This run uses the ASAP7 PDK with modified .lib files. The gates' delay, capacitance and power values were changed, so the results differ from those of the original ASAP7. The other PDK files (.lef, .gds, wire RC) are unchanged.

`config.mk`:
```
export PLATFORM = asap7
export DESIGN_NAME = vc_qspi_mem_flat
export DESIGN_NICKNAME = d
export VERILOG_FILES = /design/src/rtl/vc_qspi_mem_if.sv /design/src/rtl/vc_qspi_mem.sv /design/src/flat_wrapper.sv
export SDC_FILE = /design/constraint.sdc
export NUM_CORES = 1
export LEC_CHECK = 0
export ABC_CLOCK_PERIOD_IN_PS = 400
export BUFFER_PORTS_ARGS = -buffer_cell BUFx3_ASAP7_75t_R
export CAP_MARGIN = 0
export CORE_MARGIN = 1
export CORE_UTILIZATION = 41
export CORNER = TC
export DETAILED_ROUTE_END_ITERATION = 12
export PLACE_DENSITY = 0.76
export SYNTH_ARGS = -nofsm -noshare
export SYNTH_HDL_FRONTEND = slang
export SYNTH_SLANG_ARGS = --single-unit
export TC_NLDM_LIB_FILES = /design/modified/asap7sc7p5t_AO_RVT_TT_nldm_211120.lib /design/modified/asap7sc7p5t_INVBUF_RVT_TT_nldm_220122.lib /design/modified/asap7sc7p5t_OA_RVT_TT_nldm_211120.lib /design/modified/asap7sc7p5t_SIMPLE_RVT_TT_nldm_211120.lib /design/modified/asap7sc7p5t_SEQ_RVT_TT_nldm_220123.lib
```
`constraint.sdc`:
```
# times in ps, capacitances in fF
create_clock -name clk -period 400 [get_ports clk]
set_input_delay 60 -clock clk [delete_from_list [all_inputs] [get_ports clk]]
set_output_delay 60 -clock clk [all_outputs]
set_load 3 [all_outputs]
```
`src/rtl/vc_qspi_mem_if.sv`:
```
// vc_qspi_mem_if: CPU burst port plus QSPI pins of the vc16 memory controller.
// Ports (slave = controller side):
//   req_valid/req_ready/req_write/req_addr[23:0]/req_len[3:0]  burst request handshake
//   wdata[15:0]/wdata_valid/wdata_ready                         write word stream
//   rdata[15:0]/rdata_valid, done, err                          read words and completion strobes
//   sclk, cs_n[1:0], io_out[3:0], io_oe[3:0], io_in[3:0]        QSPI pins on the uio bus
// master = CPU and pad side (drives requests, write words and io_in).
interface vc_qspi_mem_if;
    logic        req_valid;
    logic        req_ready;
    logic        req_write;
    logic [23:0] req_addr;
    logic [3:0]  req_len;
    logic [15:0] wdata;
    logic        wdata_valid;
    logic        wdata_ready;
    logic [15:0] rdata;
    logic        rdata_valid;
    logic        done;
    logic        err;
    logic        sclk;
    logic [1:0]  cs_n;
    logic [3:0]  io_out;
    logic [3:0]  io_oe;
    logic [3:0]  io_in;
    modport master (
        output req_valid, req_write, req_addr, req_len, wdata, wdata_valid, io_in,
        input  req_ready, wdata_ready, rdata, rdata_valid, done, err, sclk, cs_n, io_out, io_oe
    );
    modport slave (
        input  req_valid, req_write, req_addr, req_len, wdata, wdata_valid, io_in,
        output req_ready, wdata_ready, rdata, rdata_valid, done, err, sclk, cs_n, io_out, io_oe
    );
endinterface

```
`src/rtl/vc_qspi_mem.sv`:
```
// vc_qspi_mem: quad-SPI flash/PSRAM burst controller for the vc16 core, serial clock = clk/2.
// Ports: clk, rst_n (synchronous, active low), bus (vc_qspi_mem_if.slave: request, write
// stream, read stream, done/err strobes and QSPI pins). Addresses with bit 23 clear select
// the flash on cs_n[0], set select the PSRAM on cs_n[1].
// Build option: define VC_QSPI_WRITE_EN to compile in PSRAM quad writes; without it every
// write request is rejected with err and wdata_ready stays low.
module vc_qspi_mem #(
    parameter int DUMMY  = 6,
    parameter int CS_GAP = 2
) (
    input logic         clk,
    input logic         rst_n,
    vc_qspi_mem_if.slave bus
);
    localparam logic [7:0] READ_CMD   = 8'hEB;
    localparam logic [4:0] DUMMY_LAST = 5'(DUMMY - 1);
    localparam logic [3:0] GAP_LAST   = 4'(CS_GAP - 1);

    typedef enum logic [2:0] {S_IDLE, S_CMD, S_ADDR, S_DUMMY, S_RDATA, S_WDATA, S_GAP} state_t;

    state_t      state;
    logic [31:0] sh;
    logic [4:0]  cnt;
    logic [3:0]  wcnt;
    logic [3:0]  gcnt;
    logic        wr;
    logic        bad;
    logic [7:0]  op;

`ifdef VC_QSPI_WRITE_EN
    localparam logic [7:0] WRITE_CMD = 8'h38;
    assign bad = bus.req_write && !bus.req_addr[23];
    assign op  = bus.req_write ? WRITE_CMD : READ_CMD;
`else
    assign bad = bus.req_write;
    assign op  = READ_CMD;
`endif

    // sclk doubles as the bit phase: low cycle presents data, high cycle lets the device
    // sample; every advance happens at the edge that ends a high cycle.
    always_ff @(posedge clk) begin
        if (!rst_n) begin
            state           <= S_IDLE;
            bus.req_ready   <= 1'b1;
            bus.cs_n        <= 2'b11;
            bus.sclk        <= 1'b0;
            bus.io_out      <= 4'b0;
            bus.io_oe       <= 4'b0;
            bus.wdata_ready <= 1'b0;
            bus.rdata       <= 16'b0;
            bus.rdata_valid <= 1'b0;
            bus.done        <= 1'b0;
            bus.err         <= 1'b0;
            sh              <= 32'b0;
            cnt             <= 5'b0;
            wcnt            <= 4'b0;
            gcnt            <= 4'b0;
            wr              <= 1'b0;
        end else begin
            bus.rdata_valid <= 1'b0;
            bus.done        <= 1'b0;
            bus.err         <= 1'b0;
`ifdef VC_QSPI_WRITE_EN
            // Waiting for a write word: serial clock parked low until the handshake.
            if (bus.wdata_ready) begin
                bus.sclk <= 1'b0;
                if (bus.wdata_valid) begin
                    bus.wdata_ready <= 1'b0;
                    state           <= S_WDATA;
                    sh              <= {bus.wdata, 16'b0};
                    bus.io_out      <= bus.wdata[15:12];
                    cnt             <= 5'd3;
                    if (state == S_WDATA) wcnt <= wcnt - 4'd1;
                end
            end else
`endif
            case (state)
                S_IDLE: if (bus.req_valid) begin
                    bus.req_ready <= 1'b0;
                    wr            <= bus.req_write;
                    wcnt          <= bus.req_len;
                    if (bad) begin
                        state    <= S_GAP;
                        bus.done <= 1'b1;
                        bus.err  <= 1'b1;
                        gcnt     <= GAP_LAST;
                    end else begin
                        state      <= S_CMD;
                        bus.cs_n   <= bus.req_addr[23] ? 2'b01 : 2'b10;
                        sh         <= {op, 1'b0, bus.req_addr[22:1], 1'b0};
                        bus.io_out <= {3'b0, op[7]};
                        bus.io_oe  <= 4'b0001;
                        cnt        <= 5'd7;
                    end
                end
                // Opcode bits leave sh[31] one at a time; after the last one the address
                // sits in sh[31:8] ready for nibble output.
                S_CMD: if (!bus.sclk) bus.sclk <= 1'b1;
                else begin
                    bus.sclk <= 1'b0;
                    sh       <= sh << 1;
                    cnt      <= cnt - 5'd1;
                    if (cnt == 5'd0) begin
                        state      <= S_ADDR;
                        bus.io_out <= sh[30:27];
                        bus.io_oe  <= 4'b1111;
                        cnt        <= 5'd5;
                    end else bus.io_out <= {3'b0, sh[30]};
                end
                S_ADDR, S_WDATA: if (!bus.sclk) begin
                    bus.sclk <= 1'b1;
`ifdef VC_QSPI_WRITE_EN
                    // Request the next word during the last high phase so it loads back to back.
                    if (wr && cnt == 5'd0 && (state == S_ADDR || wcnt != 4'd0)) bus.wdata_ready <= 1'b1;
`endif
                end else if (cnt != 5'd0) begin
                    bus.sclk   <= 1'b0;
                    bus.io_out <= sh[27:24];
                    sh         <= sh << 4;
                    cnt        <= cnt - 5'd1;
                end else if (state == S_ADDR) begin
                    bus.sclk   <= 1'b0;
                    state      <= S_DUMMY;
                    bus.io_oe  <= 4'b0;
                    bus.io_out <= 4'b0;
                    cnt        <= DUMMY_LAST;
                end else begin
                    bus.sclk   <= 1'b0;
                    state      <= S_GAP;
                    bus.cs_n   <= 2'b11;
                    bus.io_oe  <= 4'b0;
                    bus.io_out <= 4'b0;
                    bus.done   <= 1'b1;
                    gcnt       <= GAP_LAST;
                end
                S_DUMMY: if (!bus.sclk) bus.sclk <= 1'b1;
                else begin
                    bus.sclk <= 1'b0;
                    cnt      <= cnt - 5'd1;
                    if (cnt == 5'd0) begin
                        state <= S_RDATA;
                        cnt   <= 5'd3;
                    end
                end
                S_RDATA: if (!bus.sclk) bus.sclk <= 1'b1;
                else begin
                    bus.sclk <= 1'b0;
                    sh       <= {sh[27:0], bus.io_in};
                    cnt      <= cnt - 5'd1;
                    if (cnt == 5'd0) begin
                        bus.rdata       <= {sh[11:0], bus.io_in};
                        bus.rdata_valid <= 1'b1;
                        cnt             <= 5'd3;
                        wcnt            <= wcnt - 4'd1;
                        if (wcnt == 4'd0) begin
                            state    <= S_GAP;
                            bus.cs_n <= 2'b11;
                            bus.done <= 1'b1;
                            gcnt     <= GAP_LAST;
                        end
                    end
                end
                S_GAP: if (gcnt == 4'd0) begin
                    state         <= S_IDLE;
                    bus.req_ready <= 1'b1;
                end else gcnt <= gcnt - 4'd1;
                default: state <= S_IDLE;
            endcase
        end
    end
endmodule
```
`src/flat_wrapper.sv`:
```
// flat-port wrapper written by rule: the top's interface ports become plain ports
module vc_qspi_mem_flat 
#(
    parameter int DUMMY  = 6,
    parameter int CS_GAP = 2
)
  (clk, rst_n, bus_req_valid, bus_req_write, bus_req_addr, bus_req_len, bus_wdata, bus_wdata_valid, bus_io_in, bus_req_ready, bus_wdata_ready, bus_rdata, bus_rdata_valid, bus_done, bus_err, bus_sclk, bus_cs_n, bus_io_out, bus_io_oe);
  vc_qspi_mem_if bus_i ();
  input logic clk;
  input logic rst_n;
  input wire logic [$bits(bus_i.req_valid)-1:0] bus_req_valid;
  input wire logic [$bits(bus_i.req_write)-1:0] bus_req_write;
  input wire logic [$bits(bus_i.req_addr)-1:0] bus_req_addr;
  input wire logic [$bits(bus_i.req_len)-1:0] bus_req_len;
  input wire logic [$bits(bus_i.wdata)-1:0] bus_wdata;
  input wire logic [$bits(bus_i.wdata_valid)-1:0] bus_wdata_valid;
  input wire logic [$bits(bus_i.io_in)-1:0] bus_io_in;
  output wire logic [$bits(bus_i.req_ready)-1:0] bus_req_ready;
  output wire logic [$bits(bus_i.wdata_ready)-1:0] bus_wdata_ready;
  output wire logic [$bits(bus_i.rdata)-1:0] bus_rdata;
  output wire logic [$bits(bus_i.rdata_valid)-1:0] bus_rdata_valid;
  output wire logic [$bits(bus_i.done)-1:0] bus_done;
  output wire logic [$bits(bus_i.err)-1:0] bus_err;
  output wire logic [$bits(bus_i.sclk)-1:0] bus_sclk;
  output wire logic [$bits(bus_i.cs_n)-1:0] bus_cs_n;
  output wire logic [$bits(bus_i.io_out)-1:0] bus_io_out;
  output wire logic [$bits(bus_i.io_oe)-1:0] bus_io_oe;
  assign bus_i.req_valid = bus_req_valid;
  assign bus_i.req_write = bus_req_write;
  assign bus_i.req_addr = bus_req_addr;
  assign bus_i.req_len = bus_req_len;
  assign bus_i.wdata = bus_wdata;
  assign bus_i.wdata_valid = bus_wdata_valid;
  assign bus_i.io_in = bus_io_in;
  assign bus_req_ready = bus_i.req_ready;
  assign bus_wdata_ready = bus_i.wdata_ready;
  assign bus_rdata = bus_i.rdata;
  assign bus_rdata_valid = bus_i.rdata_valid;
  assign bus_done = bus_i.done;
  assign bus_err = bus_i.err;
  assign bus_sclk = bus_i.sclk;
  assign bus_cs_n = bus_i.cs_n;
  assign bus_io_out = bus_i.io_out;
  assign bus_io_oe = bus_i.io_oe;
  vc_qspi_mem #(.DUMMY(DUMMY), .CS_GAP(CS_GAP)) u_core (.clk(clk), .rst_n(rst_n), .bus(bus_i));
endmodule
```
`asap7_excerpts/config.mk`:
```
# From asap7/config.mk (excerpt)
# A value set with ?= is a default, which the design's own settings replace.
export DONT_USE_CELLS          = *x1p*_ASAP7* *xp*_ASAP7*
export DONT_USE_CELLS          += SDF* ICG*
export PLACE_DENSITY ?= 0.60
export MIN_ROUTING_LAYER       ?= M2
export MIN_CLK_ROUTING_LAYER   ?= M4
export MAX_ROUTING_LAYER       ?= M7
```
`asap7_excerpts/tech.lef`:
```
# From asap7/lef/asap7_tech_1x_201209.lef (excerpt)
LAYER M1
  TYPE ROUTING ;
  DIRECTION VERTICAL ;
  PITCH 0.036 ;
  WIDTH 0.018 ;
END M1
LAYER M2
  TYPE ROUTING ;
  DIRECTION HORIZONTAL ;
  WIDTH 0.018 ;
  PITCH 0.045 0.036 ;
END M2
LAYER M3
  TYPE ROUTING ;
  DIRECTION VERTICAL ;
  PITCH 0.036 ;
  WIDTH 0.018 ;
END M3
LAYER M4
  TYPE ROUTING ;
  DIRECTION HORIZONTAL ;
  PITCH 0.048 ;
  WIDTH 0.024 ;
END M4
LAYER M5
  TYPE ROUTING ;
  DIRECTION VERTICAL ;
  PITCH 0.048 ;
  WIDTH 0.024 ;
END M5
LAYER M6
  TYPE ROUTING ;
  DIRECTION HORIZONTAL ;
  PITCH 0.064 ;
  WIDTH 0.032 ;
END M6
LAYER M7
  TYPE ROUTING ;
  DIRECTION VERTICAL ;
  PITCH 0.064 ;
  WIDTH 0.032 ;
  TYPE ROUTING ;
  DIRECTION VERTICAL ;
END M7
# From asap7/lef/asap7sc7p5t_28_R_1x_220121a.lef (excerpt)
SITE asap7sc7p5t
  CLASS CORE ;
  SIZE 0.054 BY 0.270 ;
END asap7sc7p5t
```
`asap7_excerpts/setRC.tcl`:
```
# From asap7/setRC.tcl (excerpt)
# kohm/um and fF/um, for estimates until the routed wires are extracted.
set_layer_rc -layer M2 -resistance 4.62311E-02 -capacitance 1.84542E-01
set_layer_rc -layer M3 -resistance 3.63251E-02 -capacitance 1.53955E-01
set_layer_rc -layer M4 -resistance 2.03083E-02 -capacitance 1.89434E-01
set_layer_rc -layer M5 -resistance 1.93005E-02 -capacitance 1.71593E-01
set_layer_rc -layer M6 -resistance 1.18619E-02 -capacitance 1.76146E-01
set_layer_rc -layer M7 -resistance 1.25311E-02 -capacitance 1.47030E-01
set_wire_rc -signal -resistance 3.23151E-02 -capacitance 1.73323E-01
set_wire_rc -clock -resistance 5.13971E-02 -capacitance 1.44549E-01
```
`asap7_excerpts/modified/cells.lib`:
```
/* Modified .lib (not the original ASAP7 values) */
/* Excerpt of the modified library that the flow read. Cells: for some kinds of gate, the type with
   the most total area after synthesis of the first run. It also covers part of the worst setup path
   after layout of the first run. Some of that path's arcs have their delay table, with only the
   index points near the path's slews and loads. Where several tables fit an arc's edges, the
   slowest sets its delay; tables that set no delay on this path are left out. Further tables are
   examples, with their first few index points only. All files have the units and conditions of the
   first. Everything else is left out. */
/* /design/modified/asap7sc7p5t_AO_RVT_TT_nldm_211120.lib (modified) */
library (asap7sc7p5t_AO_RVT_TT_nldm_211120) {
  delay_model : table_lookup;
  capacitive_load_unit (1,ff);
  leakage_power_unit : "1pW";
  time_unit : "1ps";
  voltage_unit : "1V";
  nom_voltage : 0.7;
  lu_table_template (delay_template_7x7_x1) {
    variable_1 : input_net_transition;
    variable_2 : total_output_net_capacitance;
  }
  power_lut_template (power_template_7x7_x1) {
    variable_1 : input_transition_time;
    variable_2 : total_output_net_capacitance;
  }
  cell (AO21x1_ASAP7_75t_R) {
    area : 0.08748;
    leakage_power () {
      value : 144.386;
    }
    pin (Y) {
      direction : output;
      function : "(A1 * A2) + (B)";
      max_capacitance : 46.08;
      internal_power () {
        related_pin : "B";
        when : "(!A1 * !A2)";
        rise_power (power_template_7x7_x1) {
          index_1 ("5, 10, 20");
          index_2 ("0.72, 1.44, 2.88");
          values ( \
            "0.0768147, 0.0798958, 0.0824182", \
            "0.0736531, 0.0765601, 0.0791753", \
            "0.0705554, 0.0730054, 0.0763055" \
          );
        }
      }
    }
    pin (A1) {
      direction : input;
      capacitance : 0.689471;
      rise_capacitance : 0.689471;
      fall_capacitance : 0.678874;
    }
    pin (A2) {
      direction : input;
      capacitance : 0.706825;
      rise_capacitance : 0.706825;
      fall_capacitance : 0.706316;
    }
    pin (B) {
      direction : input;
      capacitance : 0.707714;
      rise_capacitance : 0.699992;
      fall_capacitance : 0.707714;
    }
  }
  cell (AOI211x1_ASAP7_75t_R) {
    area : 0.17496;
    pin (Y) {
      direction : output;
      function : "(!A1 * !B * !C) + (!A2 * !B * !C)";
      max_capacitance : 46.08;
      timing () {
        related_pin : "A1";
        timing_sense : negative_unate;
        timing_type : combinational;
        cell_rise (delay_template_7x7_x1) {
          index_1 ("10, 20, 40");
          index_2 ("0.72, 1.44");
          values ( \
            "16.9222, 21.803", \
            "19.4363, 24.3762", \
            "23.0038, 28.5408" \
          );
        }
      }
    }
    pin (A1) {
      direction : input;
      capacitance : 1.01848;
      rise_capacitance : 1.00857;
      fall_capacitance : 1.01848;
    }
    pin (A2) {
      direction : input;
      capacitance : 1.12227;
      rise_capacitance : 1.1027;
      fall_capacitance : 1.12227;
    }
    pin (B) {
      direction : input;
      capacitance : 1.09203;
      rise_capacitance : 1.07503;
      fall_capacitance : 1.09203;
    }
    pin (C) {
      direction : input;
      capacitance : 1.1956;
      rise_capacitance : 1.1956;
      fall_capacitance : 1.19475;
    }
  }
}
/* /design/modified/asap7sc7p5t_INVBUF_RVT_TT_nldm_220122.lib (modified) */
library (asap7sc7p5t_INVBUF_RVT_TT_nldm_211120) {
  lu_table_template (delay_template_7x7_x1) {
    variable_1 : input_net_transition;
    variable_2 : total_output_net_capacitance;
  }
  cell (BUFx2_ASAP7_75t_R) {
    area : 0.0729;
    leakage_power () {
      value : 99.591;
    }
    pin (Y) {
      direction : output;
      function : "A";
      max_capacitance : 92.16;
    }
    pin (A) {
      direction : input;
      capacitance : 0.582364;
      rise_capacitance : 0.582364;
      fall_capacitance : 0.582311;
    }
  }
  cell (BUFx3_ASAP7_75t_R) {
    area : 0.08748;
    pin (Y) {
      direction : output;
      function : "A";
      max_capacitance : 92.16;
      timing () {
        related_pin : "A";
        timing_sense : positive_unate;
        timing_type : combinational;
        cell_fall (delay_template_7x7_x1) {
          index_1 ("40, 80");
          index_2 ("1.44, 2.88");
          values ( \
            "38.6732, 41.8639", \
            "50.4187, 53.8514" \
          );
        }
      }
    }
    pin (A) {
      direction : input;
      capacitance : 0.686253;
      rise_capacitance : 0.686253;
      fall_capacitance : 0.686227;
    }
  }
  cell (BUFx6f_ASAP7_75t_R) {
    area : 0.1458;
    pin (Y) {
      direction : output;
      function : "A";
      max_capacitance : 184.32;
      timing () {
        related_pin : "A";
        timing_sense : positive_unate;
        timing_type : combinational;
        cell_fall (delay_template_7x7_x1) {
          index_1 ("40, 80");
          index_2 ("5.76, 11.52");
          values ( \
            "40.5552, 45.8964", \
            "52.2152, 57.7793" \
          );
        }
      }
    }
    pin (A) {
      direction : input;
      capacitance : 1.31113;
      rise_capacitance : 1.30984;
      fall_capacitance : 1.31113;
    }
  }
  cell (INVx1_ASAP7_75t_R) {
    area : 0.04374;
    leakage_power () {
      value : 78.7846;
    }
    pin (Y) {
      direction : output;
      function : "!A";
      max_capacitance : 46.08;
      timing () {
        related_pin : "A";
        timing_sense : negative_unate;
        timing_type : combinational;
        cell_rise (delay_template_7x7_x1) {
          index_1 ("5, 10, 20");
          index_2 ("0.72, 1.44");
          values ( \
            "5.87108, 8.36506", \
            "7.39446, 9.87351", \
            "9.85422, 12.9783" \
          );
        }
      }
    }
    pin (A) {
      direction : input;
      capacitance : 0.898896;
      rise_capacitance : 0.898896;
      fall_capacitance : 0.898488;
    }
  }
}
/* /design/modified/asap7sc7p5t_OA_RVT_TT_nldm_211120.lib (modified) */
library (asap7sc7p5t_OA_RVT_TT_nldm_211120) {
  lu_table_template (delay_template_7x7_x1) {
    variable_1 : input_net_transition;
    variable_2 : total_output_net_capacitance;
  }
  power_lut_template (power_template_7x7_x1) {
    variable_1 : input_transition_time;
    variable_2 : total_output_net_capacitance;
  }
  cell (OA211x2_ASAP7_75t_R) {
    area : 0.11664;
    leakage_power () {
      value : 190.135;
    }
    pin (Y) {
      direction : output;
      function : "(A1 * B * C) + (A2 * B * C)";
      max_capacitance : 92.16;
      timing () {
        related_pin : "B";
        timing_sense : positive_unate;
        timing_type : combinational;
        when : "(A1 * A2 * C)";
        cell_fall (delay_template_7x7_x1) {
          index_1 ("10, 20, 40, 80");
          index_2 ("1.44, 2.88, 5.76");
          values ( \
            "54.8847, 60.9084, 70.4298", \
            "59.8023, 65.7969, 75.3828", \
            "71.1144, 77.0297, 86.6915", \
            "91.8698, 97.9492, 107.571" \
          );
        }
      }
      internal_power () {
        related_pin : "C";
        when : "(!A1 * A2 * B)";
        rise_power (power_template_7x7_x1) {
          index_1 ("5, 10");
          index_2 ("1.44, 2.88, 5.76");
          values ( \
            "0.182451, 0.188444, 0.196101", \
            "0.18054, 0.186668, 0.194851" \
          );
        }
      }
    }
    pin (A1) {
      direction : input;
      capacitance : 0.697972;
      rise_capacitance : 0.690866;
      fall_capacitance : 0.697972;
    }
    pin (A2) {
      direction : input;
      capacitance : 0.739178;
      rise_capacitance : 0.738811;
      fall_capacitance : 0.739178;
    }
    pin (B) {
      direction : input;
      capacitance : 0.563151;
      rise_capacitance : 0.563151;
      fall_capacitance : 0.554195;
    }
    pin (C) {
      direction : input;
      capacitance : 0.578369;
      rise_capacitance : 0.578369;
      fall_capacitance : 0.566074;
    }
  }
}
/* /design/modified/asap7sc7p5t_SIMPLE_RVT_TT_nldm_211120.lib (modified) */
library (asap7sc7p5t_SIMPLE_RVT_TT_nldm_211120) {
  lu_table_template (delay_template_7x7_x1) {
    variable_1 : input_net_transition;
    variable_2 : total_output_net_capacitance;
  }
  cell (AND2x2_ASAP7_75t_R) {
    area : 0.08748;
    pin (Y) {
      direction : output;
      function : "(A * B)";
      max_capacitance : 92.16;
      timing () {
        related_pin : "A";
        timing_sense : positive_unate;
        timing_type : combinational;
        cell_fall (delay_template_7x7_x1) {
          index_1 ("5, 10, 20");
          index_2 ("1.44, 2.88");
          values ( \
            "25.7896, 29.8298", \
            "28.0253, 32.1903", \
            "32.7913, 36.8056" \
          );
        }
      }
    }
    pin (A) {
      direction : input;
      capacitance : 0.584824;
      rise_capacitance : 0.584824;
      fall_capacitance : 0.568825;
    }
    pin (B) {
      direction : input;
      capacitance : 0.63685;
      rise_capacitance : 0.63649;
      fall_capacitance : 0.63685;
    }
  }
  cell (AND3x1_ASAP7_75t_R) {
    area : 0.08748;
    leakage_power () {
      value : 135.018;
    }
    pin (Y) {
      direction : output;
      function : "(A * B * C)";
      max_capacitance : 46.08;
    }
    pin (A) {
      direction : input;
      capacitance : 0.713604;
      rise_capacitance : 0.712813;
      fall_capacitance : 0.713604;
    }
    pin (B) {
      direction : input;
      capacitance : 0.669148;
      rise_capacitance : 0.669148;
      fall_capacitance : 0.654732;
    }
    pin (C) {
      direction : input;
      capacitance : 0.668271;
      rise_capacitance : 0.668271;
      fall_capacitance : 0.652525;
    }
  }
  cell (NAND2x1_ASAP7_75t_R) {
    area : 0.08748;
    leakage_power () {
      value : 68.4266;
    }
    pin (Y) {
      direction : output;
      function : "(!A) + (!B)";
      max_capacitance : 46.08;
      timing () {
        related_pin : "A";
        timing_sense : negative_unate;
        timing_type : combinational;
        cell_rise (delay_template_7x7_x1) {
          index_1 ("5, 10, 20");
          index_2 ("0.72, 1.44");
          values ( \
            "9.13185, 11.7403", \
            "10.6414, 13.3355", \
            "13.8606, 16.504" \
          );
        }
      }
    }
    pin (A) {
      direction : input;
      capacitance : 1.11891;
      rise_capacitance : 1.11891;
      fall_capacitance : 1.07799;
    }
    pin (B) {
      direction : input;
      capacitance : 1.11907;
      rise_capacitance : 1.11739;
      fall_capacitance : 1.11907;
    }
  }
  cell (NOR2x1_ASAP7_75t_R) {
    area : 0.08748;
    leakage_power () {
      value : 82.0628;
    }
    pin (Y) {
      direction : output;
      function : "(!A * !B)";
      max_capacitance : 46.08;
      timing () {
        related_pin : "A";
        timing_sense : negative_unate;
        timing_type : combinational;
        cell_rise (delay_template_7x7_x1) {
          index_1 ("5, 10");
          index_2 ("0.72, 1.44");
          values ( \
            "8.16661, 10.6354", \
            "9.48967, 11.9779" \
          );
        }
      }
    }
    pin (A) {
      direction : input;
      capacitance : 1.44196;
      rise_capacitance : 1.38779;
      fall_capacitance : 1.44196;
    }
    pin (B) {
      direction : input;
      capacitance : 1.46474;
      rise_capacitance : 1.46474;
      fall_capacitance : 1.46118;
    }
  }
  cell (OR3x1_ASAP7_75t_R) {
    area : 0.08748;
    leakage_power () {
      value : 80.0171;
    }
    pin (Y) {
      direction : output;
      function : "(A) + (B) + (C)";
      max_capacitance : 46.08;
      timing () {
        related_pin : "C";
        timing_sense : positive_unate;
        timing_type : combinational;
        cell_fall (delay_template_7x7_x1) {
          index_1 ("5, 10, 20");
          index_2 ("0.72, 1.44, 2.88, 5.76");
          values ( \
            "24.6053, 27.7514, 32.98, 42.0376", \
            "25.5851, 28.7503, 33.9865, 43.0175", \
            "27.423, 30.5838, 35.7983, 44.8588" \
          );
        }
      }
    }
    pin (A) {
      direction : input;
      capacitance : 0.692066;
      rise_capacitance : 0.692066;
      fall_capacitance : 0.689612;
    }
    pin (B) {
      direction : input;
      capacitance : 0.647083;
      rise_capacitance : 0.633839;
      fall_capacitance : 0.647083;
    }
    pin (C) {
      direction : input;
      capacitance : 0.647417;
      rise_capacitance : 0.632938;
      fall_capacitance : 0.647417;
    }
  }
  cell (TIELOx1_ASAP7_75t_R) {
    area : 0.04374;
    leakage_power () {
      value : 1.29136;
    }
    pin (L) {
      direction : output;
      function : "0";
    }
  }
  cell (XNOR2x2_ASAP7_75t_R) {
    area : 0.16038;
    leakage_power () {
      value : 295.671;
    }
    pin (Y) {
      direction : output;
      function : "(A * B) + (!A * !B)";
      max_capacitance : 92.16;
      timing () {
        related_pin : "A";
        timing_sense : positive_unate;
        timing_type : combinational;
        when : "B";
        cell_rise (delay_template_7x7_x1) {
          index_1 ("5, 10");
          index_2 ("1.44, 2.88, 5.76");
          values ( \
            "18.769, 21.9366, 27.3763", \
            "19.7586, 22.9258, 28.3665" \
          );
        }
      }
    }
    pin (A) {
      direction : input;
      capacitance : 1.22555;
      rise_capacitance : 1.22018;
      fall_capacitance : 1.22555;
    }
    pin (B) {
      direction : input;
      capacitance : 1.18484;
      rise_capacitance : 1.18484;
      fall_capacitance : 1.05307;
    }
  }
}
/* /design/modified/asap7sc7p5t_SEQ_RVT_TT_nldm_220123.lib (modified) */
library (asap7sc7p5t_SEQ_RVT_TT_nldm_220123) {
  lu_table_template (delay_template_7x7) {
    variable_1 : input_net_transition;
    variable_2 : total_output_net_capacitance;
  }
  power_lut_template (passive_power_template_7x1) {
    variable_1 : input_transition_time;
  }
  cell (DFFHQNx1_ASAP7_75t_R) {
    area : 0.2916;
    leakage_power () {
      value : 176.897;
    }
    pin (QN) {
      direction : output;
      function : "IQN";
      max_capacitance : 46.08;
    }
    pin (CLK) {
      direction : input;
      capacitance : 0.550694;
      rise_capacitance : 0.550382;
      fall_capacitance : 0.550694;
      internal_power () {
        when : "(!D * !QN)";
        fall_power (passive_power_template_7x1) {
          index_1 ("5, 10");
          values ( \
            "0.52793, 0.524773" \
          );
        }
      }
    }
    pin (D) {
      direction : input;
      capacitance : 0.648234;
      rise_capacitance : 0.648234;
      fall_capacitance : 0.644619;
    }
    ff (IQN,IQNN) {
      clocked_on : "CLK";
      next_state : "!D";
    }
  }
  cell (DFFHQNx2_ASAP7_75t_R) {
    area : 0.30618;
    pin (QN) {
      direction : output;
      function : "IQN";
      max_capacitance : 92.16;
      timing () {
        related_pin : "CLK";
        timing_sense : non_unate;
        timing_type : rising_edge;
        cell_fall (delay_template_7x7) {
          index_1 ("10, 20, 40");
          index_2 ("5.76, 11.52");
          values ( \
            "71.9139, 85.2308", \
            "75.1216, 88.4394", \
            "80.6144, 93.9349" \
          );
        }
      }
    }
    pin (CLK) {
      direction : input;
      capacitance : 0.550836;
      rise_capacitance : 0.550836;
      fall_capacitance : 0.550439;
    }
    pin (D) {
      direction : input;
      capacitance : 0.648474;
      rise_capacitance : 0.648474;
      fall_capacitance : 0.644814;
    }
    ff (IQN,IQNN) {
      clocked_on : "CLK";
      next_state : "!D";
    }
  }
}
```
Results with the modified .lib:
== Word-level counts from Yosys, hierarchy flattened ==
Index checks and enable logic that the tools add are counted.

* Equality and inequality tests: 24
* Add/subtract/negate cells: 3
* Reduce and logical (&&, ||, !) cells: 27
* Multiplexer cells: 81

{| class="wikitable"
|+ Operators with widths
! cell !! number
|-
| $mux W31 || 6
|-
| $pmux W31 S4 || 1
|-
| $mux W4 || 22
|-
| $mux W5 || 9
|-
| $mux W3 || 13
|-
| $pmux W4 S3 || 2
|-
| $ne A2 B1 Y1 const B || 11
|-
| $reduce_and A7 Y1 || 3
|-
| $pmux W5 S4 || 1
|-
| $mux W2 || 9
|-
| $pmux W3 S6 || 1
|-
| $pmux W4 S4 || 1
|-
| $mux W1 || 12
|-
| $ne A2 B2 Y1 const B || 6
|-
| $reduce_bool A4 Y1 || 3
|-
| $reduce_and A11 Y1 || 1
|-
| $reduce_and A10 Y1 || 1
|-
| $eq A3 B3 Y1 const B || 3
|-
| $reduce_and A3 Y1 || 3
|-
| $reduce_and A9 Y1 || 1
|-
| $logic_not A4 Y1 || 2
|-
| $pmux W4 S2 || 1
|-
| $sub A4 B1 Y4 const B || 2
|-
| $eq A3 B2 Y1 const B || 2
|-
| 16 further kinds || 19
|}

* Input bits: 53
* Logic and storage cells: 149
* Bits in registers: 78
* Output and inout port bits: 32

== Logic depth before layout (Yosys ltp) ==
Gate-level depths: netlist of the first run.

* Depth in word-level cells: 5
* Gate-level depth with buffers: 10
* Depth with buffers taken out: 6

== Worst setup path before layout of the first run ==
Ideal clock, no wire load.

* Path type: register to register
* Start: register u_core.state[2]
* End: register u_core.wcnt[1]
* Cell stages (with the launch flop): 9
* Buffers on the path: 2
* Setup time: 19.8 ps
* Data required time: 380.2 ps
* Path slack: 5.1 ps
* Period minus slack after synthesis: 394.9 ps
* Arrival: 375.1 ps
* Path through: DFFHQNx1 -> BUFx6f -> AND2x2 -> OR3x1 -> OA211x2 -> BUFx3 -> OA21x2 -> OAI22x1 -> AND2x2

* Longest elaborated chain between the ends: 3
* Elaborated cells between the ends (all ways): 8
* Classes of those cells: eq/ne (4); mux (1); reduce/logical (3)

{| class="wikitable"
|+ RTL lines
! what !! line !! text
|-
| start, declared || vc_qspi_mem.sv:21 || <nowiki>state_t state;</nowiki>
|-
| start signal, assigned || vc_qspi_mem.sv:43 || <nowiki>state <= S_IDLE;</nowiki>
|-
| start signal, assigned || vc_qspi_mem.sv:83 || <nowiki>state <= S_GAP;</nowiki>
|-
| start signal, assigned || vc_qspi_mem.sv:88 || <nowiki>state <= S_CMD;</nowiki>
|-
| $eq A3 B3 Y1 or $logic_not A3 Y1 (tied branches) || vc_qspi_mem.sv:77 || <nowiki>case (state)</nowiki>
|-
| $ne A2 B1 Y1 (no line) (tied with other cells) || n/a ||
|-
| $reduce_and A4 Y1 (no line) || n/a ||
|-
| end signal, assigned || vc_qspi_mem.sv:81 || <nowiki>wcnt <= bus.req_len;</nowiki>
|-
| end signal, assigned || vc_qspi_mem.sv:154 || <nowiki>wcnt <= wcnt - 4'd1;</nowiki>
|-
| end, declared || vc_qspi_mem.sv:24 || <nowiki>logic [3:0] wcnt;</nowiki>
|}

Parallel ways exist; a longest one is shown, timed or not.
A chain may end at the register's enable or synchronous reset.

== Worst setup path after layout of the first run ==
* Start: register u_core.state[2]
* End: register u_core.gcnt[3]

* Longest elaborated chain between the ends: 4
* Elaborated cells between the ends (all ways): 18
* Classes of those cells: eq/ne (13); mux (1); reduce/logical (4)

{| class="wikitable"
|+ RTL lines
! what !! line !! text
|-
| $eq A3 B3 Y1 or $eq A3 B2 Y1 (tied branches) || vc_qspi_mem.sv:77, vc_qspi_mem.sv:121 ||
|-
| $reduce_or A2 Y1 || vc_qspi_mem.sv:77 ||
|-
| $reduce_bool A4 Y1 (no line) (tied with other cells) || n/a ||
|-
| $reduce_and A10 Y1 (no line) || n/a ||
|-
| end signal, assigned || vc_qspi_mem.sv:166 || <nowiki>end else gcnt <= gcnt - 4'd1;</nowiki>
|-
| end, declared || vc_qspi_mem.sv:25 || <nowiki>logic [3:0] gcnt;</nowiki>
|}

Parallel ways exist; a longest one is shown, timed or not.

== Cells and area after synthesis of the first run, for the excerpt's cell types ==
{| class="wikitable"
|+ Cells by type
! cell type !! number !! area of all instances (um^2)
|-
| DFFHQNx1 || 76 || 22.162
|-
| OA211x2 || 55 || 6.415
|-
| AO21x1 || 56 || 4.899
|-
| NAND2x1 || 46 || 4.024
|-
| INVx1 || 61 || 2.668
|-
| AND3x1 || 23 || 2.012
|-
| AND2x2 || 20 || 1.750
|-
| BUFx2 || 23 || 1.677
|-
| BUFx6f || 9 || 1.312
|-
| NOR2x1 || 15 || 1.312
|-
| BUFx3 || 10 || 0.875
|-
| OR3x1 || 9 || 0.787
|-
| AOI211x1 || 1 || 0.175
|-
| XNOR2x2 || 1 || 0.160
|-
| TIELOx1 || 1 || 0.044
|-
| other types (21) || 99 || 13.166
|-
| all cells || 505 || 63.438
|}

== Slew, load and delay along the final worst setup path of the first run ==
Extracted parasitics: loads include the wires, and delays are computed at the effective capacitance, not at the whole load.

* Path type: register to register
* Clock arrival at the launching flip-flop: 93.4 ps

{| class="wikitable"
|+ Arc by arc
! cell type !! pins !! edges !! wire delay to the input (ps) !! input slew (ps) !! load capacitance (fF) !! arc delay (ps)
|-
| DFFHQNx2 || CLK->QN || rise->fall || 0.0 || 34.8 || 8.66 || 85.4
|-
| BUFx6f || A->Y || fall->fall || 0.8 || 51.4 || 6.28 || 44.0
|-
| AND2x2 || A->Y || fall->fall || 1.1 || 19.1 || 0.69 || 30.3
|-
| OR3x1 || C->Y || fall->fall || 0.0 || 9.7 || 2.64 || 33.0
|-
| OA211x2 || B->Y || fall->fall || 0.1 || 22.3 || 0.69 || 58.0
|-
| OA211x2 || B->Y || fall->fall || 0.1 || 19.1 || 5.06 || 72.4
|-
| BUFx3 || A->Y || fall->fall || 0.3 || 42.6 || 1.07 || 38.6
|-
| AOI211x1 || A1->Y || fall->rise || 0.1 || 11.6 || 0.69 || 17.1
|}

* Arrival: 474.8 ps
* Data required time: 482.1 ps
* Path slack: 7.3 ps

Results with the modified .lib:
==> impl_metrics.py, run 1 <==
metrics = {
    "status": {
        "status": "completed",
    },
    "cells_and_area": {
        "fill_cells": 774,
        "fin_cells": 690,
        "utilization_pct": 50.0,
        "design_area_um2": 75.1,
        "syn2layout_area_growth_pct": 18.4,
        "antenna_cells": 0,
        "regArea_um2": 22.2,
        "multi_input_area_um2": 33.8,
        "drive_gt1_share_pct": 40.8,
        "fin_nets": 648,
    },
    "min_path": {
        "hold_depth": 3,
        "worstHoldPathType": "in -> reg",
        "hp-start": "bus_io_in[0]",
        "holdPathEnd": "u_core.sh[0]",
    },
    "drt": {
        "via_per_inst": 7.06,
        "wire_per_inst_um": 1.93,
        "drt-m2-wl_um": 495,
        "wl_m3_um": 657,
        "remaining_drc_errors": 0,
        "wl_m4_um": 143,
        "vias": 4871,
        "firstDrtPassIters": 4,
        "routed.top_layer": "M5",
        "drt_first_iter_violations": 168,
        "final_antenna_net_count": 0,
        "routed_wl_mm": 1.33,
    },
    "place": {
        "portBuffers": 65,
        "pre_cts_slack_ps": -12.6,
        "gp_congestion": 0.561,
        "placed_cells": 668,
        "placed_cell_area_um2": 72.3,
        "dpl.hpwl_um": 977,
    },
    "pwr": {
        "p_leak_nw": 66.4,
        "power_mw": 1.56,
        "ir_worst_vdd_mv": 4.90,
        "power.density_mw_per_mm2": 20800,
    },
    "floorplan": {
        "core-area_um2": 150,
        "fp.dieH_um": 14.4,
        "io_pins": 85,
        "start_util_pct": 42.2,
        "dieArea_um2": 208,
        "die_w_um": 14.4,
        "rows": 45,
    },
    "clock_tree": {
        "holdBufCountCts": 0,
        "cts_root_buffer": "BUFx4",
        "clock_latency_ps": 93,
        "cts_buffer_depth": 2,
        "cts_made_buffers": 9,
        "htreeDepth": 3,
        "cts_tree": "built",
        "clk_pin_slew_worst_paths_ps": 36,
        "cts_sinks": 76,
    },
    "worst_setup_path": {
        "path_class": "reg -> reg",
        "end_kind": "flop",
        "rr_worst_depth": 7,
        "crit_path_start_kind": "flop",
        "rrSetupSlack_ps": 7,
        "critPathRequiredTime_ps": 482,
        "reg2reg_from": "u_core.state[2]",
        "cp_max_fo": 6,
        "crit_arrival_ps": 475,
        "r2r_end": "u_core.gcnt[3]",
    },
    "synth": {
        "syn_inst": 505,
        "synth_top_area_share_pct": 34.9,
        "avgSynthCellArea_um2": 0.126,
        "netlist_top_cells_area": "DFFHQNx1 (35%), OA211x2 (10%), AO21x1 (7.7%)",
        "yosys_warnings": 1,
        "syn-num-nets": 558,
        "yosysSeqAreaShare_pct": 34.9,
        "synthDistinctLibCells": 36,
        "yosys.area.top_type": "DFFHQNx1",
        "netlist_area_um2": 63.4,
        "synth-seq-cells": 76,
    },
    "run": {
        "cap_viol_max_count": 0,
    },
    "timing": {
        "skew_ps": 6.48,
        "tns_ps": 0,
        "slew-limit-headroom_pct": 60.2,
        "timing.final.ws_setup_ps": 7.26,
        "hold_viol_final": 0,
        "post-route-period-util_pct": 98.2,
        "slew_violations": 0,
        "fmax_ghz": 2.55,
        "period_needed_ps": 393,
        "holdWs_ps": 13.0,
        "finalSetupViolCount": 0,
        "tightestPinTransition_ps": 127,
    },
    "global_routing": {
        "grt_pass1_vias": 4594,
        "grt_pass1_wl_mm": 2.13,
        "grt_max_degree": 32,
        "overflow": 0,
        "grtUsageTotal_pct": 7.76,
    },
}
==> worst max-delay path by stage <==
stage	start	slack, ps	end	depth (start not counted)
2_1_floorplan	u_core.state[2]	5	u_core.wcnt[1]	8
3_3_place_gp	u_core.state[0]	-10	u_core.state[0]	7
3_5_place_dp	u_core.state[0]	-13	u_core.state[0]	7
4_1_cts	u_core.state[1]	2	u_core.sh[21]	8
5_1_grt	u_core.state[1]	-1	u_core.state[0]	7
6_report	u_core.state[2]	7	u_core.gcnt[3]	7
==> cell type report <==
type                    instances  area share (%)
multi-input cells             319            45.0
inverters                      62            3.63
repair buffers                126            16.3
clock inverters                 4           0.369
tie cells                       1          0.0583
flip-flops and latches         76            29.6
well taps                      90            3.50
clock buffers                  12            1.51
==> layout by cell type (no fill, tap or decap), types with 11 or more instances in the layout <==
cell type / Yosys / routed
AND2x2: 20 / 20
NOR2x1: 15 / 15
BUFx3: 10 / 105
AO21x1: 56 / 56
OA211x2: 55 / 55
BUFx6f: 9 / 17
OA21x2: 11 / 11
NAND2x1: 46 / 45
OAI22x1: 27 / 27
INVx1: 61 / 61
AND3x1: 23 / 23
DFFHQNx1: 76 / 73
==> state kept, by name, indices dropped and copies added (netlist names), 3 cells and up <==
register,count
u_core.bus.io_out,4
u_core.cnt,5
u_core.state,3
u_core.wcnt,4
u_core.bus.rdata,16
u_core.sh,31
u_core.gcnt,4
==> routing by layer <==
metal / vias to the layer above / GRT usage (%)
M2: 2590 / 17.0
M5: 0 / 2.24
M4: 37 / 3.21
M6: 0 / 0
M1: 1948 / -
M3: 296 / 15.4
M7: - / 0
==> power by group <==
| group | leakage (nW) | total (mW) | switching [mW] | internal, mW |
|---|---|---|---|---|
| Sequential | 13.2 | 0.398 | 0.0880 | 0.310 |
| Clock | 1.37 | 0.150 | 0.0889 | 0.0609 |
| Combinational | 51.8 | 1.01 | 0.532 | 0.479 |
| Total | 66.4 | 1.56 | 0.709 | 0.850 |
==> cell usage after synthesis <==
cell,number
AO21x2,1
NAND2x2,1
AO32x1,5
OAI21x1,9
INVx2,1
AO21x1,56
NAND2x1,46
AO221x1,7
AND3x1,23
DFFHQNx1,76
BUFx3,10
OAI22x1,27
AO22x1,2
NAND3x1,1
XNOR2x2,1
OR2x2,4
OA21x2,11
AND2x2,20
INVx1,61
AOI211x1,1
BUFx12f,4
BUFx4f,1
AOI221x1,1
BUFx2,23
AND5x1,3
OR3x1,9
NAND3x2,1
TIELOx1,1
OR4x1,3
OA211x2,55
OA22x2,2
AND4x1,7
AO211x2,1
NOR2x1,15
AOI21x1,7
BUFx6f,9
==> cell families (layout without fill, tap and decap cells) <==
group | after synthesis | after routing | synth area share (%)
buffers and inverters | 109 | 204 | 12.2
AND/OR/NAND/NOR | 133 | 133 | 19.2
AO/OA/AOI/OAI | 185 | 185 | 33.3
XOR/XNOR | 1 | 1 | 0.253
other | 1 | 1 | 0.0689
flip-flops | 76 | 76 | 34.9
==> what timing repair did <==
action | 4_1_cts | 5_1_grt
gates resized for setup | 4 | 11
setup buffers | 0 | 5
pin swaps | 0 | 1
setup endpoints to repair | 31 | 45
cloned | 0 | 1
==> critical path, cell delays in order (launching register included) <==
cell and delay (ps):
DFFHQNx2 85, BUFx6f 44, AND2x2 30, OR3x1 33, OA211x2 58, OA211x2 72, BUFx3 39, AOI211x1 17
Note: power is estimated with default switching activity, not from simulation.
==> run 2, diff against run 1 <==
--- a/config.mk
+++ b/config.mk
@@ -13,6 +13,7 @@
 export CORNER = TC
 export DETAILED_ROUTE_END_ITERATION = 12
 export PLACE_DENSITY = 0.76
+export SETUP_SLACK_MARGIN = 15.0
 export SYNTH_ARGS = -nofsm -noshare
 export SYNTH_HDL_FRONTEND = slang
 export SYNTH_SLANG_ARGS = --single-unit
Results with the modified .lib:
==> impl_metrics.py, run 2 (synthesized netlist as in run 1, its figures left out) <==
metrics = {
    "status": {
        "status": "completed",
    },
    "floorplan": {
        "io_pins": 85,
        "fp.dieH_um": 14.4,
        "rows": 45,
        "core-area_um2": 150,
        "start_util_pct": 42.2,
        "die_w_um": 14.4,
        "dieArea_um2": 208,
    },
    "timing": {
        "tightestPinTransition_ps": 140,
        "slew_violations": 0,
        "tns_ps": 0,
        "rsz0062_at_grt": "yes",
        "slew-limit-headroom_pct": 56.2,
        "hold_viol_final": 0,
        "post-route-period-util_pct": 97.0,
        "skew_ps": 6.73,
        "finalSetupViolCount": 0,
        "fmax_ghz": 2.58,
        "period_needed_ps": 388,
    },
    "pwr": {
        "ir_worst_vdd_mv": 6.58,
        "power.density_mw_per_mm2": 20200,
        "p_leak_nw": 65.8,
        "power_mw": 1.51,
    },
    "place": {
        "portBuffers": 65,
        "dpl.hpwl_um": 976,
        "gp_congestion": 0.564,
    },
    "worst_setup_path": {
        "crit_path_start_kind": "flop",
        "crit_arrival_ps": 479,
        "rr_worst_depth": 7,
        "path_class": "reg -> reg",
        "end_kind": "flop",
        "cp_max_fo": 7,
        "rrSetupSlack_ps": 12,
        "reg2reg_from": "u_core.state[0]",
        "r2r_end": "u_core.cnt[0]",
        "critPathRequiredTime_ps": 491,
    },
    "drt": {
        "via_per_inst": 7.10,
        "wire_per_inst_um": 1.94,
        "final_antenna_net_count": 0,
        "drt_first_iter_violations": 157,
        "remaining_drc_errors": 0,
        "routed_wl_mm": 1.33,
        "firstDrtPassIters": 4,
        "vias": 4894,
    },
    "clock_tree": {
        "cts_made_buffers": 9,
        "clock_latency_ps": 97,
        "cts_sinks": 76,
        "cts_root_buffer": "BUFx4",
        "holdBufCountCts": 0,
        "cts_tree": "built",
        "htreeDepth": 3,
        "clk_pin_slew_worst_paths_ps": 40,
        "cts_buffer_depth": 2,
    },
    "cells_and_area": {
        "fin_nets": 647,
        "reg_top3": "u_core.sh: 31 flops, u_core.bus.rdata: 16 flops, u_core.cnt: 5 flops",
        "largest_reg_flops": 31,
        "final_common_cell": "BUFx3",
        "drive_gt1_share_pct": 40.6,
        "layout_common_cells": "BUFx3 (111), DFFHQNx1 (73), INVx1 (61)",
        "fill_cells": 773,
        "syn2layout_area_growth_pct": 17.4,
        "antenna_cells": 0,
        "regMostFlops": "u_core.sh",
    },
    "global_routing": {
        "grt_pass1_wl_mm": 2.20,
        "grtUsageTotal_pct": 8.00,
        "grt_pass1_vias": 4635,
        "overflow": 0,
        "grt_max_degree": 37,
    },
    "min_path": {
        "hp-start": "bus_io_in[0]",
        "holdPathEnd": "u_core.sh[0]",
        "hold_depth": 3,
        "worstHoldPathType": "in -> reg",
    },
    "run": {
        "cap_viol_max_count": 0,
    },
}
==> run 2: cell types whose count changed in the layout (fill, tap and decap cells not counted), moves of 2 or more <==
| cell | delta |
|---|---|
| BUFx3 | +6 |
| BUFx4f | -2 |
| BUFx2 | -2 |
| BUFx6f | -5 |
==> run 2: metrics by stage <==
step | util, % | hold WS [ps] | area [µm²] | instances | worst slack, ps
6_report | 49.6 | 10.4 | 74.5 | 689 | 11.9
5_1_grt | 49.6 | 3.98 | 74.5 | 689 | 1.72
4_1_cts | 49.3 | 7.51 | 74.0 | 685 | 16.4
3_5_place_dp | 47.9 | 66.2 | 71.9 | 664 | -1.30
3_3_place_gp | 47.9 | 65.8 | 71.9 | 664 | 3.57
2_1_floorplan | - | 62.7 | 63.5 | 505 | 16.5
==> run 2: layer usage <==
layer,GRT usage [%],wire length [µm]
M2,18.1,516
M3,15.6,652
M4,3.26,129
M5,1.98,36
M6,0,0
M7,0,0
==> run 2: worst max-delay path, stage by stage (launching register included) <==
cell,delay (ps)
DFFHQNx2,88
OR2x2,30
OA211x2,57
AO21x2,38
AOI221x1,47
BUFx3,54
NAND3x1,11
OA211x2,53
==> run 2: worst max-delay path by stage <==
stage                         start               to
detailed placement  u_core.state[0]  u_core.state[0]
finish              u_core.state[0]    u_core.cnt[0]
CTS                 u_core.state[1]    u_core.cnt[0]
floorplan           u_core.state[0]    u_core.sh[23]
global route        u_core.state[0]    u_core.cnt[0]
global placement    u_core.state[0]  u_core.state[0]
==> run 2: power by group <==
group          internal [mW]  total (mW)  switching (mW)
combinational          0.435       0.955           0.520
clock                 0.0568       0.154          0.0971
sequential             0.310       0.399          0.0886
total                  0.802        1.51           0.706
==> run 2: what timing repair did <==
item,CTS,global route
pin swaps,1,5
resized for setup,3,3
endpoints found under the setup margin,63,19
setup buffers,5,4
==> run 2: final cells by class <==
type	count	area [µm²]	share of cell area, %
Multi-Input combinational cell	319	33.7	45.2
Tap cell	90	2.62	3.52
Inverter	62	2.73	3.66
Clock inverter	6	0.437	0.587
Timing Repair Buffer	125	11.8	15.8
Clock buffer	10	0.991	1.33
Tie cell	1	0.0437	0.0587
Sequential cell	76	22.2	29.8
==> run 3, diff against run 2 <==
--- a/config.mk
+++ b/config.mk
@@ -11,6 +11,7 @@
 export CORE_MARGIN = 1
 export CORE_UTILIZATION = 41
 export CORNER = TC
+export CTS_BUF_LIST = BUFx16f_ASAP7_75t_R
 export DETAILED_ROUTE_END_ITERATION = 12
 export PLACE_DENSITY = 0.76
 export SETUP_SLACK_MARGIN = 15.0
Results with the modified .lib:
==> impl_metrics.py, run 3 (synthesized netlist as in run 1, its figures left out) <==
metrics = {
    "status": {
        "status": "completed",
    },
    "cells_and_area": {
        "antenna_cells": 0,
        "fin_nets": 643,
        "drive_gt1_share_pct": 40.0,
        "fin_cells": 685,
        "multi_input_area_um2": 33.7,
        "final_common_cell": "BUFx3",
        "reg_top3": "u_core.sh: 31 flops, u_core.bus.rdata: 16 flops, u_core.cnt: 5 flops",
        "syn2layout_area_growth_pct": 19.7,
        "design_area_um2": 75.9,
        "regMostFlops": "u_core.sh",
        "regArea_um2": 22.2,
        "largest_reg_flops": 31,
        "layout_common_cells": "BUFx3 (108), DFFHQNx1 (73), INVx1 (62)",
        "fill_cells": 764,
    },
    "floorplan": {
        "dieArea_um2": 208,
        "fp.dieH_um": 14.4,
        "core-area_um2": 150,
        "rows": 45,
        "io_pins": 85,
        "start_util_pct": 42.2,
        "die_w_um": 14.4,
    },
    "global_routing": {
        "grt_pass1_wl_mm": 2.21,
        "grtUsageTotal_pct": 8.08,
        "overflow": 0,
        "grt_pass1_vias": 4669,
        "grt_max_degree": 37,
    },
    "timing": {
        "post-route-period-util_pct": 96.0,
        "tightestPinTransition_ps": 143,
        "slew_violations": 0,
        "hold_viol_final": 0,
        "slew-limit-headroom_pct": 55.4,
        "fmax_ghz": 2.60,
        "skew_ps": 5.25,
        "period_needed_ps": 384,
        "rsz0062_at_grt": "yes",
        "tns_ps": 0,
        "holdWs_ps": 42.7,
        "finalSetupViolCount": 0,
    },
    "drt": {
        "remaining_drc_errors": 0,
        "routed_wl_mm": 1.34,
        "firstDrtPassIters": 4,
        "via_per_inst": 7.14,
        "vias": 4889,
        "wire_per_inst_um": 1.95,
        "drt_first_iter_violations": 156,
        "final_antenna_net_count": 0,
    },
    "worst_setup_path": {
        "worstPathCellList": "OR2x2, OA211x2, AO21x2, AOI221x1, BUFx3, NAND2x1, OA211x2",
        "end_kind": "flop",
        "cp_slowest_cell": "DFFHQNx2",
        "critPathRequiredTime_ps": 461,
        "crit_path_start_kind": "flop",
        "crit_arrival_ps": 445,
        "cp_max_fo": 7,
        "cpMostUsedCell": "OA211x2",
        "slowest_delay_ps": 82,
        "path_class": "reg -> reg",
        "rrSetupSlack_ps": 16,
    },
    "run": {
        "cap_viol_max_count": 0,
    },
    "place": {
        "placed_cell_area_um2": 71.9,
        "gp_congestion": 0.564,
        "dpl.hpwl_um": 976,
        "placed_cells": 664,
        "portBuffers": 65,
    },
    "clock_tree": {
        "clock_latency_ps": 70,
        "htreeDepth": 3,
        "cts_root_buffer": "BUFx16f",
        "cts_sinks": 76,
        "cts_made_buffers": 9,
        "clk_pin_slew_worst_paths_ps": 17,
        "cts_buffer_depth": 2,
        "cts_tree": "built",
    },
    "pwr": {
        "p_comb_share_pct": 56.9,
        "power.density_mw_per_mm2": 21700,
        "ir_worst_vdd_mv": 6.19,
        "switching_share_pct": 43.8,
        "p_seq_share_pct": 24.3,
        "p_leak_nw": 67.8,
        "p_int_mw": 0.926,
        "power_switching_mw": 0.723,
        "clkPwrFrac_pct": 18.8,
    },
    "min_path": {
        "worstHoldPathType": "in -> reg",
    },
}
## run 3: final timing paths
path | from | end | depth (start not counted)
setup reg to reg | u_core.state[0] | u_core.cnt[1] | 7
hold / removal | bus_io_in[0] | u_core.sh[0] | 3
setup / recovery | u_core.state[0] | u_core.cnt[1] | 7
hold reg to reg | u_core.gcnt[3] | u_core.gcnt[3] | 1
## run 3: layout make-up
type                            count  share of cell area, %
Clock buffer                        9                   3.80
Clock inverter                      7                  0.634
Inverter                           62                   3.59
Multi-Input combinational cell    319                   44.3
Sequential cell                    76                   29.2
Tap cell                           90                   3.46
Tie cell                            1                 0.0576
Timing Repair Buffer              121                   14.9
## run 3: repair_timing
action,CTS,global route
gates resized for setup,3,2
endpoints found under the hold margin,0,0
setup buffers,5,0
hold buffers,0,0
pin swaps,1,2
endpoints found under the setup margin,57,9
## run 3: stage by stage
stage / util (%) / setup slack, ps / total power [mW]
after floorplan: - / 16.5 / 1.24
after global placement: 47.9 / 3.57 / 1.31
after detailed placement: 47.9 / -1.30 / 1.33
after CTS: 50.5 / 21.8 / 1.65
after global routing: 50.5 / 8.22 / 1.70
final: 50.5 / 15.9 / 1.65
## run 3: power groups by stage
stage	combinational [mW]	sequential [mW]	clock (mW)
6_report	0.938	0.401	0.309
3_3_place_gp	0.904	0.410	0
5_1_grt	0.979	0.406	0.318
3_5_place_dp	0.916	0.410	0
2_1_floorplan	0.850	0.392	0
4_1_cts	0.936	0.401	0.310
## run 3: layer usage
metal | GRT usage, % | vias to the layer above | wire length (µm)
M3 | 15.8 | 273 | 653
M6 | 0 | 0 | 0
M4 | 3.07 | 44 | 134
M1 | - | 1938 | -
M5 | 2.32 | 0 | 40
M2 | 18.2 | 2634 | 509
M7 | 0 | - | 0
## run 3: worst max-delay path, delay by kind of cell (launching register included)
kind            cells  cell delay, ps
compound gates      4             196
flops               1              82
buf+inv             1              54
simple gates        2              40
